### config.mk
export PLATFORM = ihp-sg13g2
export DESIGN_NAME = predictor_driver
export DESIGN_NICKNAME = d
export VERILOG_FILES = /design/src/rtl/predictor_pkg.sv /design/src/rtl/sat_stat_counter.sv /design/src/rtl/predictor_driver.sv
export SDC_FILE = /design/constraint.sdc
export NUM_CORES = 1
export LEC_CHECK = 0
export ABC_AREA = 1
export BUFFER_PORTS_ARGS = -buffer_cell sg13g2_buf_2
export CAP_MARGIN = 20
export CORE_AREA = 20 20 118 121
export CTS_CLUSTER_SIZE = 8
export DETAILED_ROUTE_END_ITERATION = 8
export DIE_AREA = 0 0 138 141
export PLACE_DENSITY = 0.66
export SLEW_MARGIN = 0
export SYNTH_ARGS = -nofsm -noshare
export SYNTH_HDL_FRONTEND = slang
export SYNTH_SLANG_ARGS = --single-unit
### constraint.sdc
create_clock -name clk -period 4.3 [get_ports clk]
set_input_delay 0.86 -clock clk [delete_from_list [all_inputs] [get_ports clk]]
set_output_delay 0.86 -clock clk [all_outputs]
set_load 0.1 [all_outputs]
### src/rtl/predictor_pkg.sv
// Shared types and defaults for the branch predictor driver.
package predictor_pkg;

  localparam int unsigned CntW = 16;

  typedef enum logic [1:0] {
    StIdle,
    StReq,
    StWait,
    StResolve
  } drv_state_t;

endpackage

### src/rtl/sat_stat_counter.sv
// Saturating up-counter with synchronous clear; clear beats increment.
module sat_stat_counter #(
  parameter int unsigned Width = 16
) (
  input  logic             clk,
  input  logic             rst,
  input  logic             inc,
  input  logic             clr,
  output logic [Width-1:0] q
);

  logic [Width-1:0] q_q, q_d;

  always_comb begin
    q_d = q_q;
    if (clr) begin
      q_d = '0;
    end else if (inc && (q_q != '1)) begin
      q_d = q_q + Width'(1);
    end
  end

  always_ff @(posedge clk) begin
    if (rst) begin
      q_q <= '0;
    end else begin
      q_q <= q_d;
    end
  end

  assign q = q_q;

endmodule

### src/rtl/predictor_driver.sv
// Front end that feeds resolved branches to a 2-bit predictor, trains it,
// and keeps saturating hit/miss statistics.
module predictor_driver
  import predictor_pkg::*;
#(
  parameter int unsigned CNT_W = CntW
) (
  input  logic             clk,
  input  logic             rst,
  input  logic             outcome_valid,
  input  logic             outcome_taken,
  output logic             outcome_ready,
  output logic             request,
  input  logic             prediction,
  output logic             result,
  output logic             taken,
  input  logic             stats_clear,
  output logic             done,
  output logic             last_pred,
  output logic             last_correct,
  output logic [CNT_W-1:0] hits,
  output logic [CNT_W-1:0] misses
);

  drv_state_t state_q, state_d;
  logic dir_q, dir_d;
  logic pred_q;
  logic ready_q, request_q, result_q, taken_q, done_q;
  logic last_pred_q, last_correct_q;
  logic resolve, correct;

  always_comb begin
    state_d = state_q;
    dir_d   = dir_q;
    unique case (state_q)
      StIdle: begin
        if (outcome_valid) begin
          state_d = StReq;
          dir_d   = outcome_taken;
        end
      end
      StReq:     state_d = StWait;
      StWait:    state_d = StResolve;
      StResolve: state_d = StIdle;
      default:   state_d = StIdle;
    endcase
  end

  assign resolve = (state_q == StResolve);
  assign correct = (pred_q == dir_q);

  // Strobes are decoded from the next state so every output is a flop.
  always_ff @(posedge clk) begin
    if (rst) begin
      state_q        <= StIdle;
      dir_q          <= 1'b0;
      pred_q         <= 1'b0;
      ready_q        <= 1'b1;
      request_q      <= 1'b0;
      result_q       <= 1'b0;
      taken_q        <= 1'b0;
      done_q         <= 1'b0;
      last_pred_q    <= 1'b0;
      last_correct_q <= 1'b0;
    end else begin
      state_q   <= state_d;
      dir_q     <= dir_d;
      ready_q   <= (state_d == StIdle);
      request_q <= (state_d == StReq);
      result_q  <= (state_d == StResolve);
      taken_q   <= (state_d == StResolve) & dir_d;
      done_q    <= resolve;
      if (state_q == StWait) begin
        pred_q <= prediction;
      end
      if (resolve) begin
        last_pred_q    <= pred_q;
        last_correct_q <= correct;
      end
    end
  end

  sat_stat_counter #(
    .Width (CNT_W)
  ) u_hits (
    .clk (clk),
    .rst (rst),
    .inc (resolve & correct),
    .clr (stats_clear),
    .q   (hits)
  );

  sat_stat_counter #(
    .Width (CNT_W)
  ) u_misses (
    .clk (clk),
    .rst (rst),
    .inc (resolve & ~correct),
    .clr (stats_clear),
    .q   (misses)
  );

  assign outcome_ready = ready_q;
  assign request       = request_q;
  assign result        = result_q;
  assign taken         = taken_q;
  assign done          = done_q;
  assign last_pred     = last_pred_q;
  assign last_correct  = last_correct_q;

endmodule

* Word level (Yosys, flattened, before mapping)
Index checks and enable logic that the tools add are counted.
Cells by class: bitwise gates (word level) 4, $mul 0, shifts and indexed selects 0, muxes and demuxes 4, magnitude comparators 0, reductions and logical operators 5, div/mod/pow operators 0, $add $sub $neg 2, equality and inequality tests 8
Operator list (count):
- 16-bit by 1-bit adder with 16-bit output (second input constant) | 2
- 16-bit inequality test (second input constant) | 2
- 2-bit one-hot mux with 4 select lines | 1
- 2-bit equality test (second input constant) | 3
- 2-bit by 1-bit equality test with 1-bit output (second input constant) | 2
- 2-bit logical NOT | 2
- 1-bit bitwise AND | 3
- 1-bit logical AND | 2
- 1-bit 2-to-1 mux | 2
- 2-bit 2-to-1 mux | 1
- 2-bit OR reduction | 1
- 1-bit equality test | 1
- 1-bit inverter | 1
Word-level totals: ROM bits 0, RAM bits 0, memories 0, output and inout bits 39, bits in latches 0, flip-flop bits (word level) 43

* Depth between registers and ports, before layout
Gate-level depths: netlist of run 1.
word-level depth 4, gate-level depth with buffers 16, mapped depth without buffers 15

* Cells and area by module
A second synthesis of run 1 with hierarchy kept.
Unflattened totals: cells, all modules 272, area total of the unflattened synthesis 4185.8 µm²
By module, submodules not included:
- sat_stat_counter | cells each 113, area each 1669.2 µm², times used 2
- predictor_driver | cells each 46, area each 847.3 µm², times used 1

* Worst setup path before layout of run 1
No wires, ideal clock.
path type reg-to-reg, start point register u_hits.q_q[1] (netlist: u_hits.q[1]), end point register u_hits.q_q[12] (netlist: u_hits.q[12]), library setup time 0.126 ns, setup slack 2.232 ns, data arrival time 1.942 ns, data required time 4.174 ns, stages on the path, launching flop included 16, path through dfrbpq_1 > nand2_1 > nor2_2 > nand2_2 > nor2_1 > nand2_1 > nor2_2 > nand2_2 > nor2_2 > nand3_1 > nor3_2 > nand3_1 > nand2_2 > buf_2 > nand2_1 > a21oi_1
Between the ends: longest elaborated chain between the ends 2
RTL lines:
- start, declared | line sat_stat_counter.sv:12 | logic [Width-1:0] q_q, q_d;
- start signal, assigned | line sat_stat_counter.sv:27 | q_q <= q_d;
- parallel branches: the longest is 2 deep, another holds 16-bit by 1-bit adder with 16-bit output
Parallel ways; which one is timed is not known. A chain may end at the register's enable or synchronous reset.

* Worst setup path in the final report of run 1
start point register u_misses.q_q[0] (netlist: u_misses.q[0]), end point register u_misses.q_q[11] (netlist: u_misses.q[11])
Between the ends: longest elaborated chain between the ends 2
RTL lines (line):
- start, declared | sat_stat_counter.sv:12
- start signal, assigned | sat_stat_counter.sv:27
- parallel branches: the longest is 2 deep, another holds 16-bit by 1-bit adder with 16-bit output
Parallel ways; which one is timed is not known.

==> results by group, run 1 <==
Power and ir drop
  • PD cells: between 150 and 200 nW/um2
  • Overall Power: 0.000783 W
  • Peak supply drop: 1360 uV
  • Leakage: 300 nW

Route
  • WL Metal2: 4020 um
  • DR WL/cell: approximately 18 um
  • Iter 0 DRT Violations: 67
  • Metal4 wire length: ~44 um
  • Drt total wl: about 6900 um
  • Routed Metal3 length: between 2000 and 3000 um
  • DRC: 0
  • Routed Antenna Nets: 0
  • Vias/cell: roughly 4.7
  • Drt pass-1 iters: 4
  • Via Count: 1835

Place
  • Buffers on Ports: 44
  • HPWL after DPL: 5450 um
  • Final Wtd Congestion: around 0.5
  • Area after DPL: between 4000 and 5000 um2
  • Pre-CTS WS: between 2 and 2.5 ns

STA
  • Final setup vio count: 0
  • Slew Limit Fails: 0
  • Worst-Margin Slew: about 0.33 ns
  • Pins over their fanout limit: 0
  • TNS Setup: 0 ns
  • Hold Fails Final Rpt: 0
  • Final Skew: approximately 0.0037 ns
  • Final Cycle Share: 49.3%
  • RSZ-0062 raised after global routing: no
  • Fin crit period: between 2 and 2.5 ns
  • Worst setup slack after layout: roughly 2.2 ns
  • Worst slew margin: around 87%
  • Max Clk Rate: around 470 MHz

Setup path
  • R2r setup slk: 2.18 ns
  • Top Family by Delay on Critical Path: simple AND/OR/NAND/NOR gates
  • R2r startpoint: u_misses.q[0]$_SDFFE_PP0P_
  • RR Endpoint: u_misses.q[11]$_SDFFE_PP0P_
  • CP Data Required Time: 4.41 ns
  • CP startpoint: u_misses.q[0]$_SDFFE_PP0P_
  • CP endpoint: u_misses.q[11]$_SDFFE_PP0P_
  • R2R depth: 11
  • Highest-delay cell along the critical path: nand3_1
  • Top cell by count, worst path: nor3_2
  • CP endpoint kind: flop
  • Number of buffers and inverters on the critical path: 1
  • Stages on worst setup path: 11
  • CP Class: flop to flop
  • Crit path DAT: 2.23 ns
  • Cells along the critical path: nand2_2, nor3_2, nand4_1, nor3_2, nand4_1, nor3_2, nand3_1, buf_1, nand2_2, nand2_1, a21oi_1
  • Crit start category: flop
  • Worst Path Max Fanout: 8
  • Worst path max stage delay: approximately 0.29 ns

Floorplanning
  • N_taps: 0
  • IO Count: 45
  • Die area: between 15000 and 20000 um2
  • Row Count: 26
  • Die X-Extent: approximately 140 um
  • Die Y: 141 um
  • Core Region: about 9600 um2
  • Initial Utilization: a little over two fifths

Layout
  • Layout Utilization: between 50% and 60%
  • Area growth syn-to-layout: 20.3%
  • Final Instance Area: roughly 5000 um2
  • Share of layout cells above drive strength 1: between 20% and 30%
  • ANT cells: 0
  • Filler cell count: between 500 and 600
  • Final net count: around 390

CTS
  • Reg clk slew, reported paths: roughly 0.05 ns
  • Clock Latency Late Sink: approximately 0.23 ns
  • Num CTS Buffers: 9
  • Deepest clock path buffer count: 2
  • Clk sinks: 43
  • Htree depth: 3
  • Clk Tree Root Cell: buf_4
  • CTS resizes: 0
  • Post-CTS Setup Bufs: 0
  • CTS tree: built
  • Hold buffers post-CTS: 0

Synthesis
  • Average size of a mapped cell: between 10 and 15 um2
  • Unique masters post-synth: 20
  • Synth top area share: between 50% and 60%
  • Area leader, netlist: dfrbpq_1
  • Syn Inst Count: between 200 and 300
  • Synthesized flop and latch total: 43
  • Synth top area cells: dfrbpq_1 (50%), nand2_1 (8.5%), nor2_1 (7.6%)
  • Post-synthesis cell area: between 4000 and 5000 um2
  • Post-synthesis sequential area ratio: slightly above 50%
  • Yosys warning total: 1

Global routing
  • Overflow after GRT: 0
  • Via count of the first global-routing pass: 1907
  • First-pass GRT wire length: 11200 um
  • Initial antenna violation count: 0
  • Tot GR Track Use: about 5.2%
  • Largest net degree at the start of global routing: 9

Run
  • Number of max-cap violations: 0

Run status
  • Outcome: complete, no violations

Min path
  • Worst min-delay path category: flop to flop
==> kinds of logic after synthesis <==
| family | count (synthesis) | synth area share (%) |
|---|---|---|
| buffers and inverters | 45 | 6.82 |
| other | 1 | 0.174 |
| AND/OR/NAND/NOR | 152 | 30.7 |
| XOR/XNOR | 15 | 5.21 |
| flip-flops | 43 | 50.4 |
| AO/OA/AOI/OAI | 31 | 6.73 |
==> final cells by class <==
class                   count  area (um2)  share of cell area (%)
clock buffers               9         131                    2.60
clock inverters             5        27.2                   0.542
inverters                  36         198                    3.94
multi-input cells         198        1780                    35.4
flip-flops and latches     43        2110                    41.9
tie cells                  43         312                    6.21
repair buffers             54         472                    9.39
==> cell usage after synthesis <==
| cell type | count |
|---|---|
| nand2_1 | 49 |
| nor2_1 | 44 |
| dfrbpq_1 | 43 |
| inv_1 | 35 |
| a21oi_1 | 22 |
| nand3_1 | 22 |
| xnor2_1 | 15 |
| nand2_2 | 11 |
| nor2_2 | 10 |
| o21ai_1 | 9 |
| buf_2 | 4 |
| nand2b_1 | 4 |
| nor3_1 | 4 |
| nor3_2 | 4 |
| buf_1 | 3 |
| buf_4 | 2 |
| nand4_1 | 2 |
| nor2b_1 | 2 |
| inv_2 | 1 |
| tiehi | 1 |
==> power breakdown <==
part           internal (W)  switching (W)
Combinational     0.0000129      0.0000440
Clock             0.0000803      0.0000899
Sequential         0.000552     0.00000373
==> worst register-to-register path, stage delays in order (launching register included) <==
cell      delay (ns)
dfrbpq_1        0.24
nand2_2         0.09
nor3_2          0.14
nand4_1         0.23
nor3_2          0.20
nand4_1         0.26
nor3_2          0.15
nand3_1         0.29
buf_1           0.20
nand2_2         0.07
nand2_1         0.05
a21oi_1         0.07
==> worst min-delay path by stage <==
stage,startpoint,to,slack (ns),cells past startpoint
finish,last_pred$_SDFFE_PP0P_,last_pred$_SDFFE_PP0P_,0.29,2
global placement,last_pred$_SDFFE_PP0P_,last_pred$_SDFFE_PP0P_,0.28,2
detailed placement,last_pred$_SDFFE_PP0P_,last_pred$_SDFFE_PP0P_,0.28,2
global route,last_pred$_SDFFE_PP0P_,last_pred$_SDFFE_PP0P_,0.31,2
floorplan,state_q[1]$_SDFF_PP0_,done$_SDFF_PP0_,0.33,2
CTS,last_pred$_SDFFE_PP0P_,last_pred$_SDFFE_PP0P_,0.30,2
==> through the flow <==
| step | hold slack, ns | std cells |
|---|---|---|
| final | 0.292 | 388 |
| after global routing | 0.306 | 388 |
| after CTS | 0.295 | 388 |
| after detailed placement | 0.283 | 374 |
| after global placement | 0.277 | 374 |
| after floorplan | 0.327 | 329 |
==> cell usage in the layout, fill, tap and decap left out <==
cell type,netlist,layout
nor2_2,10,10
o21ai_1,9,9
inv_1,35,40
xnor2_1,15,15
buf_1,3,10
nor3_1,4,4
nor2_1,44,44
tiehi,1,43
nand3_1,22,22
buf_2,4,44
inv_2,1,1
nor3_2,4,4
a21oi_1,22,22
buf_4,2,9
nor2b_1,2,2
nand2_2,11,11
nand2_1,49,49
dfrbpq_1,43,43
nand2b_1,4,4
nand4_1,2,2
==> layer usage <==
metal | GRT usage (%) | part of all wire, %
Metal2 | 14.0 | 59
Metal3 | 7.71 | 41
Metal4 | 0 | 0.64
Metal5 | 0 | 0
(Power assumes the default switching activity.)
==> inputs of run 2 (changes only) <==
ABC_AREA = 0   (was 1)
PLACE_DENSITY = 0.67   (was 0.66)
clock period = 2 ns   (was 4.3 ns; I/O delays follow)
==> run 2 against run 1 <==
Non-clock buffer count increased by 7. Sequential cell count unchanged. Largest cell class unchanged. Die area unchanged. Worst setup slack got worse by 1.7 ns. Combinational power increased by 78%. Critical path type unchanged. Sequential share of layout area decreased by 0.83 points. Maximum frequency increased by 42%. Cell count decreased by 6.4%. Synthesized cell count decreased by 10%. Clock power increased by 120%. Sequential power increased by 110%. Critical endpoint is now u_misses.q[12]$_SDFFE_PP0P_. Critical path depth decreased by 7.
==> results by group, run 2 <==
STA
  • Pins over their fanout limit: 0 (unchanged)
  • Worst slew margin: 83.9% (-2.8 points)
  • TNS Setup: 0 ns (unchanged)
  • Final Cycle Share: 74.6% (+25 points)
  • Hold Fails Final Rpt: 0 (unchanged)
  • Max Clk Rate: 671 MHz (+42%)
  • Fin Hold WS: 0.302 ns (+0.0101 ns)
  • Final setup vio count: 0 (unchanged)
  • Worst-Margin Slew: 0.404 ns (+0.0697 ns)
  • Slew Limit Fails: 0 (unchanged)
  • RSZ-0062 raised after global routing: no
  • Fin crit period: 1.49 ns (-0.631 ns)
  • Final Skew: 0.00937 ns (+0.00565 ns)
  • Worst setup slack after layout: 0.509 ns (-1.67 ns)

Setup path
  • Top Family by Delay on Critical Path: simple AND/OR/NAND/NOR gates
  • Stages on worst setup path: 4 (-7)
  • Highest-delay cell along the critical path: nand4_1
  • Worst Path Max Fanout: 8 (unchanged)
  • R2R depth: 4 (-7)
  • CP Class: flop to flop
  • Worst path max stage delay: 0.43 ns (+0.14 ns)
  • CP Data Required Time: 2.11 ns (-2.30 ns)
  • Number of buffers and inverters on the critical path: 0 (-1)
  • CP endpoint kind: flop
  • Crit path DAT: 1.60 ns (-0.63 ns)
  • Crit start category: flop
  • Cells along the critical path: xor2_1, nand4_1, nor4_1, mux2_1

Synthesis
  • Primary FF master, synth: dfrbpq_1
  • Top cells by count, synth: dfrbpq_1 (43), nor2_1 (30), a21oi_1 (19), and2_1 (19), mux2_1 (19)
  • Cell with the most instances after synthesis: dfrbpq_1
  • Synth top area cells: dfrbpq_1 (50%), mux2_1 (8.1%), nor2_1 (5.1%)
  • Area leader, netlist: dfrbpq_1
  • Unique masters post-synth: 28 (+40%)
  • Average size of a mapped cell: 16.5 um2 (+13%)
  • Yosys warning total: 1 (unchanged)
  • Post-synthesis sequential area ratio: 49.8% (-0.63 points)
  • Post-synthesis cell area: 4230 um2 (+1.3%)
  • Syn Inst Count: 257 (-10%)
  • Synth top area share: 49.8% (-0.63 points)
  • Synthesized flop and latch total: 43 (unchanged)

Run
  • Number of max-cap violations: 0 (unchanged)

Layout
  • Filler cell count: 556 (-3.0%)
  • Area growth syn-to-layout: 21.2%
  • Most frequent cells in the layout: buf_2 (45), dfrbpq_1 (43), tiehi (43), nor2_1 (30)
  • Final net count: 366 (-6.4%)
  • Commonest non-fill, non-tap cell in the layout: buf_2
  • ANT cells: 0 (unchanged)
  • Layout Utilization: 53.5% (+1.1 points)
  • Share of layout cells above drive strength 1: 15.4% (-4.9 points)

Global routing
  • Initial antenna violation count: 0 (unchanged)
  • Overflow after GRT: 0 (unchanged)
  • Via count of the first global-routing pass: 1933 (+1.4%)
  • First-pass GRT wire length: 12000 um (+7.2%)
  • Largest net degree at the start of global routing: 9 (unchanged)
  • Tot GR Track Use: 5.51% (+0.31 points)

Route
  • DRC: 0 (unchanged)
  • Vias/cell: 5.56 (+18%)
  • DR WL/cell: 21.2 um (+20%)
  • Iter 0 DRT Violations: 85 (+27%)
  • Drt pass-1 iters: 4 (unchanged)
  • Via Count: 2019 (+10%)
  • Routed Antenna Nets: 0 (unchanged)
  • Drt total wl: 7700 um (+12%)

CTS
  • Post-CTS Setup Bufs: 0 (unchanged)
  • Clk Tree Root Cell: buf_4
  • CTS tree: built
  • Clk sinks: 43 (unchanged)
  • Reg clk slew, reported paths: 0.05 ns (about the same)
  • Htree depth: 3 (unchanged)
  • Clock Latency Late Sink: 0.23 ns (about the same)
  • Deepest clock path buffer count: 2 (unchanged)
  • Hold buffers post-CTS: 0 (unchanged)
  • Num CTS Buffers: 9 (unchanged)
  • CTS resizes: 0 (unchanged)

Floorplanning
  • Die X-Extent: 138 um (unchanged)
  • Initial Utilization: 44.2% (+0.55 points)
  • Die Y: 141 um (unchanged)
  • Core Region: 9580 um2 (unchanged)
  • Die area: 19500 um2 (unchanged)
  • IO Count: 45 (unchanged)
  • N_taps: 0 (unchanged)
  • Row Count: 26 (unchanged)

Place
  • Buffers on Ports: 44 (unchanged)
  • Pre-CTS WS: 0.529 ns (-1.68 ns)
  • HPWL after DPL: 5970 um (+9.5%)
  • Final Wtd Congestion: 0.512 (+2.1%)

Run status
  • Outcome: complete, no violations

Min path
  • Worst min-delay path category: flop to flop
  • Hold depth: 2 (unchanged)

Power and ir drop
  • Peak supply drop: 3320 uV (+140%)
  • Leakage: 297 nW (-1.0%)
  • PD cells: 324 nW/um2 (+110%)
  • Overall Power: 0.00166 W (+110%)
## run 2: cell types whose count changed in the layout (fill, tap and decap cells not counted), moves of 14 or more
cell and delta:
nor2_1 -14, xnor2_1 -14, nand2_1 -32, and2_1 +19
inv_1 -23, mux2_1 +19
## run 2: path summary, 6_finish.rpt
path | slack, ns | end | startpoint
setup / recovery | 0.51 | u_misses.q[12]$_SDFFE_PP0P_ | pred_q$_SDFFE_PP0P_
setup reg to reg | 0.51 | u_misses.q[12]$_SDFFE_PP0P_ | pred_q$_SDFFE_PP0P_
hold reg to reg | 0.30 | last_pred$_SDFFE_PP0P_ | last_pred$_SDFFE_PP0P_
hold / removal | 0.30 | last_pred$_SDFFE_PP0P_ | last_pred$_SDFFE_PP0P_
## run 2: final cells by class
class                   count  area, um2  share of cell area (%)
multi-input cells         190       1960                    38.3
repair buffers             61        524                    10.2
tie cells                  43        312                    6.09
clock buffers               9        131                    2.55
inverters                  12       65.3                    1.27
clock inverters             5       27.2                   0.531
flip-flops and latches     43       2110                    41.1
## run 2: where the power goes
part           internal [W]  switching, W
sequential          0.00118    0.00000721
clock              0.000173      0.000201
combinational     0.0000268     0.0000736
## run 2: logic make-up (layout without fill, tap and decap cells)
kind of cell | count (synthesis) | count (layout) | synth area share [%]
XOR/XNOR | 2 | 2 | 0.686
AND/OR/NAND/NOR | 143 | 143 | 31.8
other | 1 | 43 | 0.172
AO/OA/AOI/OAI | 26 | 26 | 5.70
buffers and inverters | 23 | 87 | 3.69
flip-flops | 43 | 43 | 49.8
multiplexers | 19 | 19 | 8.15
## run 2: metrics by stage
stage | std cells | instance area [um2]
after floorplan | 299 | 4540
after global placement | 349 | 4970
after detailed placement | 349 | 4970
after CTS | 363 | 5130
after global routing | 363 | 5130
final | 363 | 5130
## run 2: worst reg2reg max path: stages (launching register included)
cell	delay, ns
dfrbpq_1	0.23
xor2_1	0.27
nand4_1	0.43
nor4_1	0.25
mux2_1	0.20
## run 2: routing by layer
layer / up-vias / global-route usage, % / wire (um)
Metal5: - / 0 / 0
Metal4: 0 / 0 / 134
Metal3: 34 / 7.89 / 3180
Metal2: 873 / 15.2 / 4380
Metal1: 1112 / - / -
